**config.mk**
```make
export PLATFORM = ihp-sg13g2
export DESIGN_NAME = argmax_sequencer
export DESIGN_NICKNAME = d
export VERILOG_FILES = /design/src/rtl/argmax_sequencer.sv
export SDC_FILE = /design/constraint.sdc
export NUM_CORES = 1
export LEC_CHECK = 0
export BUFFER_PORTS_ARGS = -buffer_cell sg13g2_buf_2
export CAP_MARGIN = 20
export CORE_UTILIZATION = 25
export DETAILED_ROUTE_END_ITERATION = 8
export PLACE_DENSITY_LB_ADDON = 0.25
export SLEW_MARGIN = 20
export SYNTH_ARGS = -nofsm -noshare
export SYNTH_HDL_FRONTEND = slang
export SYNTH_SLANG_ARGS = --single-unit
```
**constraint.sdc**
```tcl
create_clock -name clk -period 2 [get_ports clk]
set_clock_uncertainty 0.1 [all_clocks]
set_input_delay 0.6 -clock clk [delete_from_list [all_inputs] [get_ports clk]]
set_output_delay 0.6 -clock clk [all_outputs]
set_load 0.01 [all_outputs]
```
**src/rtl/argmax_sequencer.sv**
```systemverilog
// Final classification stage: streams NUM_CLASSES scores, tracks the running
// maximum and its class index, and presents the winning digit on a valid/ready port.
module argmax_sequencer #(
  parameter int unsigned NUM_CLASSES = 10,
  parameter int unsigned SCORE_W     = 8
) (
  input  logic               clk,
  input  logic               rst_n,
  input  logic               start,
  input  logic               s_valid,
  output logic               s_ready,
  input  logic [SCORE_W-1:0] s_score,
  output logic               d_valid,
  input  logic               d_ready,
  output logic [3:0]         digit,
  output logic [SCORE_W-1:0] max_score,
  output logic               busy,
  output logic [15:0]        frames_done
);

  typedef enum logic [1:0] {
    IDLE,
    COLLECT,
    RESOLVE,
    HOLD
  } state_t;

  localparam logic [3:0] LAST_IDX = 4'(NUM_CLASSES - 1);

  state_t               state_q, state_d;
  logic [3:0]           count_q, count_d;
  logic [SCORE_W-1:0]   run_max_q, run_max_d;
  logic [3:0]           run_idx_q, run_idx_d;
  logic [3:0]           digit_q, digit_d;
  logic [SCORE_W-1:0]   max_score_q, max_score_d;
  logic                 d_valid_q, d_valid_d;
  logic [15:0]          frames_done_q, frames_done_d;

  always_ff @(posedge clk) begin
    if (!rst_n) begin
      state_q       <= IDLE;
      count_q       <= '0;
      run_max_q     <= '0;
      run_idx_q     <= '0;
      digit_q       <= '0;
      max_score_q   <= '0;
      d_valid_q     <= 1'b0;
      frames_done_q <= '0;
    end else begin
      state_q       <= state_d;
      count_q       <= count_d;
      run_max_q     <= run_max_d;
      run_idx_q     <= run_idx_d;
      digit_q       <= digit_d;
      max_score_q   <= max_score_d;
      d_valid_q     <= d_valid_d;
      frames_done_q <= frames_done_d;
    end
  end

  always_comb begin
    state_d       = state_q;
    count_d       = count_q;
    run_max_d     = run_max_q;
    run_idx_d     = run_idx_q;
    digit_d       = digit_q;
    max_score_d   = max_score_q;
    d_valid_d     = d_valid_q;
    frames_done_d = frames_done_q;

    unique case (state_q)
      IDLE: begin
        if (start) begin
          state_d   = COLLECT;
          count_d   = '0;
          run_max_d = '0;
          run_idx_d = '0;
        end
      end
      COLLECT: begin
        // A start here aborts the image; a same-cycle beat is deliberately dropped.
        if (start) begin
          count_d   = '0;
          run_max_d = '0;
          run_idx_d = '0;
        end else if (s_valid) begin
          if ((s_score > run_max_q) || (count_q == '0)) begin
            run_max_d = s_score;
            run_idx_d = count_q;
          end
          count_d = count_q + 4'd1;
          if (count_q == LAST_IDX) begin
            state_d = RESOLVE;
          end
        end
      end
      RESOLVE: begin
        digit_d     = run_idx_q;
        max_score_d = run_max_q;
        d_valid_d   = 1'b1;
        state_d     = HOLD;
      end
      HOLD: begin
        if (d_ready) begin
          d_valid_d     = 1'b0;
          frames_done_d = frames_done_q + 16'd1;
          if (start) begin
            state_d   = COLLECT;
            count_d   = '0;
            run_max_d = '0;
            run_idx_d = '0;
          end else begin
            state_d = IDLE;
          end
        end
      end
      default: state_d = IDLE;
    endcase
  end

  assign s_ready     = (state_q == COLLECT);
  assign busy        = (state_q != IDLE);
  assign d_valid     = d_valid_q;
  assign digit       = digit_q;
  assign max_score   = max_score_q;
  assign frames_done = frames_done_q;

endmodule

```
==> impl_metrics.env, run 1 <==
export IMPL_outcome="completed"
export IMPL_die_area_um2=27300
export IMPL_setup_slack_ns=0.362
export IMPL_cp_end_kind="flip-flop"
export IMPL_p_sw_share_pct=14.7
export IMPL_taps=0
export IMPL_synth_top_area_cell="dfrbpq_1"
export IMPL_diodes=0
export IMPL_netlist_instances=258
export IMPL_drv_fanout=0
export IMPL_hold_depth=2
export IMPL_whs_ns=0.202
export IMPL_dr_total_vias=1851
export IMPL_min_from="d_valid"
export IMPL_tritoncts="built"
export IMPL_clk_pin_slew_ns=0.05
export IMPL_grt_pass1_wl_um=12000
export IMPL_grt_pass1_vias=1965
export IMPL_io_pins=44
export IMPL_period_share_pct=81.9
export IMPL_die_h_um=165
export IMPL_drive_gt1_share_pct=16.5
export IMPL_p_int_mw=1.47
export IMPL_pwr_share_seq_pct=74.3
export IMPL_cts_sinks=47
export IMPL_dr_wl_metal3_um=3410
export IMPL_grt_max_degree=9
export IMPL_routabilityCongestion=0.462
export IMPL_hold_viol_final=0
export IMPL_p_leak_nw=730
export IMPL_die_w_um=165
export IMPL_ys_warn_count=1
export IMPL_min_period_ns=1.64
export IMPL_worst_pin_slew_ns=0.297
export IMPL_start_kind="input port"
export IMPL_viasPerCell=5.10
export IMPL_synthTopCellsByArea="dfrbpq_1 (54%), nor2_1 (7.4%), o21ai_1 (6.0%)"
export IMPL_place_hpwl_um=5910
export IMPL_post_cts_setup_buffer_count=0
export IMPL_cts_root_buf="buf_4"
export IMPL_drt_iter0_drc=59
export IMPL_clk_latency_ns=0.23
export IMPL_port_buffers=43
export IMPL_metal2Wirelength_um=4060
export IMPL_setup_viol=0
export IMPL_cts_hold_buf=0
export IMPL_synthesis_area_um2=4240
export IMPL_reg2reg_slack_ns=0.50
export IMPL_min_to="d_valid"
export IMPL_cts_inserted_buffers=9
export IMPL_cts_resized=0
export IMPL_r2r_end="frames_done[15]"
export IMPL_cts_max_level=3
export IMPL_r2r_start="state_q[1]"
export IMPL_wl_um=7490
export IMPL_cts_max_path_buffers=2
export IMPL_dr_pass1_iters=4
export IMPL_power_share_clock_pct=21.5
export IMPL_power_switching_mw=0.254
export IMPL_startpoint="d_ready"
export IMPL_drtAntennaViolNets=0
export IMPL_wl_per_cell_um=20.6
export IMPL_synth_yosys_seq_area_share_pct=54.4
export IMPL_antenna_found_initial=0
export IMPL_p_comb_share_pct=4.3
export IMPL_dpl_worst_slack_ns=0.110
export IMPL_maxCapViolCount=0
export IMPL_hold_class="flip-flop to flip-flop"
export IMPL_avgSynthCellArea_um2=16.4
export IMPL_achievable_frequency_ghz=0.611
export IMPL_yosys_register_bits=47
export IMPL_core_area_um2=16700
export IMPL_overflow=0
export IMPL_drc=0
export IMPL_reg2regPathDepth=7
export IMPL_cp_max_fo=5
export IMPL_crit_required_ns=2.01
export IMPL_ys_types=29
export IMPL_power_density_nw_per_um2=335
export IMPL_area_growth_pct=21.3
export IMPL_crit_type="input port to flip-flop"
export IMPL_worstPathArrival_ns=1.65
export IMPL_synth_top_area_share_pct=54.4
export IMPL_start_util_pct=25.4
export IMPL_rows=34
export IMPL_synth_ff_type="dfrbpq_1"
export IMPL_peakVddDrop_v=0.00404
export IMPL_rsz0062_at_grt="false"
export IMPL_setup_tns_final_ns=0
export IMPL_slew_violations=0
export IMPL_track_usage_pct=3.98
export IMPL_final_nets=377
export IMPL_wl_metal4_um=21
export IMPL_slew_limit_headroom_pct=88.2
==> layer usage <==
metal   up-vias  part of all wire, %  global-route usage (%)
Metal1     1063                    -                       -
Metal2      780                   54                    9.78
Metal3        8                   45                    6.50
Metal4        0                 0.28                       0
Metal5        -                    0                       0
==> cells in the mapped netlist, types with 7 or more instances <==
master and instances:
a21oi_1 12, a22oi_1 7, and2_1 10, dfrbpq_1 47, inv_1 21, mux2_1 7, nand2_1 11, nand2b_1 10
nand3_1 13, nor2_1 43, o21ai_1 28, xor2_1 8
==> sequential cells by signal, indices dropped and copies added, names as in the netlist <==
signal and count:
count_q 4, max_score 8, d_valid 1, digit 4, run_max_q 8, state_q 2
frames_done 16, run_idx_q 4
==> final cells by class <==
class                      count  area [um^2]
fill                        1151        11500
sequential                    47         2300
multi-input combinational    181         1750
timing repair buffer          57          495
tie                           47          341
clock buffer                   9          131
inverter                      21          114
clock inverter                 1         5.44
==> kinds of logic (layout without fill, tap and decap cells) <==
group           after synthesis  in the layout  synth area share [%]
simple gates                112            112                  22.9
compound gates               48             48                  10.7
flops                        47             47                  54.4
buf+inv                      29             88                  4.15
xor+xnor                     14             14                  4.80
mux                           7              7                  3.00
other cells                   1             47                 0.171
==> cells in the final DEF, fill, tap and decap left out, drive strengths merged, types with 12 or more instances in the layout <==
cell type / netlist / routed
inv: 21 / 22
buf: 8 / 66
nand2: 12 / 12
tiehi: 1 / 47
dfrbpq: 47 / 47
a21oi: 12 / 12
nor2: 43 / 43
nand3: 13 / 13
o21ai: 28 / 28
==> per-stage QoR <==
step                util [%]  cells  cell area [um^2]  power, mW
floorplan                  -    304              4570       1.34
global placement        30.0    353              5000       1.37
detailed placement      30.0    353              5000       1.37
CTS                     30.9    363              5140       1.74
global route            30.9    363              5140       1.79
finish                  30.9    363              5140       1.72
==> worst max path at each step <==
stage,endpoint,depth (start not counted)
floorplan,frames_done[15],7
global placement,frames_done[15],8
detailed placement,frames_done[15],8
CTS,frames_done[15],8
global route,frames_done[15],8
finish,frames_done[15],8
==> worst max-delay path: stages <==
cell and delay, ns:
buf_2 0.07, nand3_1 0.10, or2_2 0.18, nor4_2 0.20, and3_2 0.22, nand4_1 0.15
nand3_1 0.08, o21ai_1 0.05
==> power by group through the flow <==
| stage | registers, mW | logic (mW) | clock network [mW] |
|---|---|---|---|
| 2_1_floorplan | 1.30 | 0.0481 | 0 |
| 5_1_grt | 1.28 | 0.0847 | 0.425 |
| 4_1_cts | 1.28 | 0.0739 | 0.391 |
| 3_3_place_gp | 1.30 | 0.0729 | 0 |
| 6_report | 1.28 | 0.0733 | 0.370 |
| 3_5_place_dp | 1.30 | 0.0736 | 0 |
Power figures use the tool's default switching activity.
==> run 2: changes to the inputs <==
==> constraint.sdc (replaced) <==
create_clock -name clk -period 1.55 [get_ports clk]
set_clock_uncertainty 0.1 [all_clocks]
set_input_delay 0.465 -clock clk [delete_from_list [all_inputs] [get_ports clk]]
set_output_delay 0.465 -clock clk [all_outputs]
set_load 0.01 [all_outputs]
==> impl_metrics.env, run 2 (synthesized netlist as in run 1, its figures left out) <==
export IMPL_outcome="completed"
export IMPL_routabilityCongestion=0.455
export IMPL_maxUsedRoutingLayer="Metal4"
export IMPL_whs_ns=0.199
export IMPL_antenna_found_initial=0
export IMPL_start_util_pct=25.4
export IMPL_diodes=0
export IMPL_cp_max_fo=6
export IMPL_io_pins=44
export IMPL_drt_iter0_drc=63
export IMPL_worst_pin_slew_ns=0.208
export IMPL_setup_viol=0
export IMPL_post_cts_setup_buffer_count=0
export IMPL_crit_type="flip-flop to primary output"
export IMPL_cts_root_buf="buf_4"
export IMPL_wl_um=7670
export IMPL_largest_reg_flops=16
export IMPL_grt_max_degree=9
export IMPL_track_usage_pct=4.10
export IMPL_cts_max_level=3
export IMPL_taps=0
export IMPL_die_h_um=165
export IMPL_achievable_frequency_ghz=0.727
export IMPL_area_growth_pct=25.4
export IMPL_core_area_um2=16700
export IMPL_wl_metal4_um=2
export IMPL_overflow=0
export IMPL_slew_limit_headroom_pct=91.7
export IMPL_instances_no_fill=385
export IMPL_die_area_um2=27300
export IMPL_port_buffers=43
export IMPL_drc=0
export IMPL_dr_wl_metal3_um=3460
export IMPL_die_w_um=165
export IMPL_cts_resized=0
export IMPL_dr_total_vias=1949
export IMPL_hold_viol_final=0
export IMPL_cts_max_path_buffers=2
export IMPL_clk_pin_slew_ns=0.05
export IMPL_rsz0062_at_grt="false"
export IMPL_dp_cells=375
export IMPL_tritoncts="built"
export IMPL_clk_latency_ns=0.24
export IMPL_drive_gt1_share_pct=16.6
export IMPL_power_density_nw_per_um2=422
export IMPL_wl_per_cell_um=19.9
export IMPL_grt_pass1_vias=2073
export IMPL_viasPerCell=5.06
export IMPL_worstPathArrival_ns=0.81
export IMPL_metal2Wirelength_um=4200
export IMPL_final_cell_mix="dfrbpq_1 (47), tiehi (47), buf_2 (47), nor2_1 (43), buf_1 (31)"
export IMPL_grt_pass1_wl_um=12400
export IMPL_p_leak_nw=720
export IMPL_final_nets=399
export IMPL_start_kind="flip-flop"
export IMPL_crit_required_ns=0.98
export IMPL_peakVddDrop_v=0.0115
export IMPL_period_share_pct=88.8
export IMPL_drv_fanout=0
export IMPL_place_hpwl_um=6130
export IMPL_dr_pass1_iters=4
export IMPL_drtAntennaViolNets=0
export IMPL_power_total_mw=2.24
export IMPL_cts_hold_buf=0
export IMPL_cts_sinks=47
export IMPL_slew_violations=0
export IMPL_final_util_pct=31.9
export IMPL_cts_inserted_buffers=9
export IMPL_hold_class="flip-flop to flip-flop"
export IMPL_min_period_ns=1.38
export IMPL_setup_tns_final_ns=0
export IMPL_rows=34
export IMPL_maxCapViolCount=0
export IMPL_cp_end_kind="primary output"
-- run 2: metrics by stage --
step	area, um^2	setup slack (ns)
6_report	5310	0.174
5_1_grt	5310	0.0282
4_1_cts	5310	0.138
3_5_place_dp	5180	-0.0992
3_3_place_gp	5180	-0.0898
2_1_floorplan	4570	-0.00815
-- run 2: metal layers --
layer | vias to the layer above | GRT usage [%]
Metal2 | 839 | 10.4
Metal1 | 1108 | -
Metal5 | - | 0
Metal3 | 2 | 6.39
Metal4 | 0 | 0
-- run 2: cell type report --
type                            count  area, um^2
Inverter                           21         114
Clock buffer                        9         131
Clock inverter                      1        5.44
Timing Repair Buffer               79         666
Fill cell                        1136       11300
Tie cell                           47         341
Multi-Input combinational cell    181        1750
Sequential cell                    47        2300
-- run 2: critical path, stage by stage, from the launching register on --
cell,delay (ns)
dfrbpq_1,0.24
nor2b_2,0.20
buf_2,0.13
-- run 2: path summary, 6_finish.rpt --
check,startpoint,to,slack (ns),depth (start not counted)
hold reg to reg,frames_done[15],frames_done[15],0.20,2
hold / removal,frames_done[15],frames_done[15],0.20,2
setup reg to reg,state_q[1],frames_done[15],0.19,7
setup / recovery,state_q[0],s_ready,0.17,2
-- run 2: power breakdown --
| group | switching, mW | internal (mW) | total (mW) |
|---|---|---|---|
| sequential | 0.00599 | 1.65 | 1.65 |
| clock | 0.268 | 0.215 | 0.484 |
| combinational | 0.0637 | 0.0407 | 0.104 |
==> run 3: changes to the inputs <==
==> constraint.sdc (replaced) <==
create_clock -name clk -period 1.55 [get_ports clk]
set_clock_uncertainty 0.1 [all_clocks]
set_input_delay 0.155 -clock clk [delete_from_list [all_inputs] [get_ports clk]]
set_output_delay 0.155 -clock clk [all_outputs]
set_load 0.01 [all_outputs]
==> impl_metrics.env, run 3 (synthesized netlist as in run 1, its figures left out) <==
export IMPL_min_from="rst_n"
export IMPL_cp_end_kind="flip-flop"
export IMPL_slew_violations=0
export IMPL_worstPathArrival_ns=1.47
export IMPL_r2r_start="state_q[0]"
export IMPL_largest_reg_flops=16
export IMPL_rsz0062_at_grt="false"
export IMPL_reg2regPathDepth=7
export IMPL_worst_pin_slew_ns=0.316
export IMPL_rows=34
export IMPL_drt_iter0_drc=61
export IMPL_cp_max_fo=7
export IMPL_power_density_nw_per_um2=425
export IMPL_clk_latency_ns=0.24
export IMPL_taps=0
export IMPL_place_hpwl_um=5950
export IMPL_p_leak_nw=720
export IMPL_crit_type="input port to flip-flop"
export IMPL_maxCapViolCount=0
export IMPL_multi_input_area_um2=1760
export IMPL_tritoncts="built"
export IMPL_reg2reg_slack_ns=0.12
export IMPL_viasPerCell=5.03
export IMPL_drv_fanout=0
export IMPL_core_area_um2=16700
export IMPL_outcome="completed"
export IMPL_io_pins=44
export IMPL_die_w_um=165
export IMPL_dr_wl_metal3_um=3390
export IMPL_hold_viol_final=0
export IMPL_area_growth_pct=25.0
export IMPL_fillers=1147
export IMPL_achievable_frequency_ghz=0.689
export IMPL_cts_root_buf="buf_4"
export IMPL_period_share_pct=93.6
export IMPL_die_area_um2=27300
export IMPL_start_kind="input port"
export IMPL_drc=0
export IMPL_min_period_ns=1.45
export IMPL_hold_depth=3
export IMPL_setup_tns_final_ns=0
export IMPL_diodes=0
export IMPL_die_h_um=165
export IMPL_cts_max_level=3
export IMPL_crit_required_ns=1.57
export IMPL_dr_pass1_iters=4
export IMPL_cts_inserted_buffers=9
export IMPL_final_area_um2=5290
export IMPL_drive_gt1_share_pct=16.6
export IMPL_track_usage_pct=4.15
export IMPL_routabilityCongestion=0.456
export IMPL_regArea_um2=2300
export IMPL_start_util_pct=25.4
export IMPL_wl_um=7540
export IMPL_hold_class="input port to flip-flop"
export IMPL_grt_max_degree=9
export IMPL_dr_total_vias=1882
export IMPL_antenna_found_initial=0
export IMPL_cts_sinks=47
export IMPL_grt_pass1_vias=2012
export IMPL_port_buffers=43
export IMPL_overflow=0
export IMPL_wl_metal4_um=47
export IMPL_place_area_um2=5030
export IMPL_r2r_end="frames_done[14]"
export IMPL_grt_pass1_wl_um=12400
export IMPL_setup_viol=0
export IMPL_cts_max_path_buffers=2
export IMPL_final_nets=388
export IMPL_slew_limit_headroom_pct=87.4
export IMPL_min_to="state_q[1]"
export IMPL_drtAntennaViolNets=0
export IMPL_final_cell_mix="dfrbpq_1 (47), tiehi (47), buf_2 (44), nor2_1 (43), o21ai_1 (28)"
export IMPL_metal2Wirelength_um=4110
export IMPL_peakVddDrop_v=0.00231
export IMPL_clk_pin_slew_ns=0.05
export IMPL_wl_per_cell_um=20.2
-- run 3: cell types whose count changed in the layout (fill, tap and decap cells not counted) --
cell	before	now
and2_1	9	10
buf_1	31	16
and4_2	0	1
dlygate4sd2_1	0	1
dlygate4sd3_1	0	6
and4_1	1	0
a21oi_2	0	1
and2_2	1	0
buf_2	47	44
a21oi_1	12	11
-- run 3: worst max-delay path by stage --
stage                     from               to  slack, ns  cells after the start
CTS                 s_score[0]     run_max_q[0]       0.05                     10
global route        state_q[0]  frames_done[15]      0.006                      7
finish              s_score[0]     run_max_q[0]        0.1                      9
global placement    state_q[0]  frames_done[15]       0.13                      7
detailed placement  state_q[0]     run_max_q[6]       0.12                      9
floorplan           state_q[1]  frames_done[15]       0.16                      7
-- run 3: critical path, stage by stage --
cell,delay [ns]
dlygate4sd3_1,0.38
nor2b_1,0.08
o21ai_1,0.09
o21ai_1,0.11
a22oi_1,0.15
nand3_1,0.12
o21ai_1,0.16
buf_4,0.16
o21ai_1,0.06
-- run 3: cell type report --
cell class              count  share of cell area [%]
clock buffers               9                    2.47
clock inverters             1                   0.103
inverters                  21                    2.16
multi-input cells         181                    33.2
flip-flops and latches     47                    43.5
tie cells                  47                    6.44
repair buffers             68                    12.1
-- run 3: report_power, final --
group	switching, mW	total, mW	internal (mW)
combinational	0.0634	0.108	0.0444
clock	0.275	0.492	0.216
sequential	0.00586	1.65	1.65
-- run 3: repair_timing --
action,in CTS,in global routing
endpoints found under the setup margin,0,11
setup buffers,0,3
hold endpoints to repair,5,2
hold buffers,5,2
gates resized for setup,0,4
-- run 3: routing by layer --
layer | part of all wire (%) | vias to the layer above | global-route usage, %
Metal1 | - | 1082 | -
Metal2 | 54 | 792 | 10.4
Metal3 | 45 | 8 | 6.63
Metal4 | 0.62 | 0 | 0
Metal5 | 0 | - | 0
-- run 3: metrics by stage --
step / worst slack, ns / power, mW / util, % / hold slack, ns / std cells
after floorplan: 0.157 / 1.73 / - / 0.165 / 304
after global placement: 0.129 / 1.77 / 30.2 / 0.196 / 356
after detailed placement: 0.124 / 1.77 / 30.2 / 0.193 / 356
after CTS: 0.0549 / 2.27 / 31.5 / 0.00586 / 371
after global routing: 0.00588 / 2.34 / 31.8 / 0.0175 / 374
final: 0.0995 / 2.25 / 31.8 / 0.0229 / 374
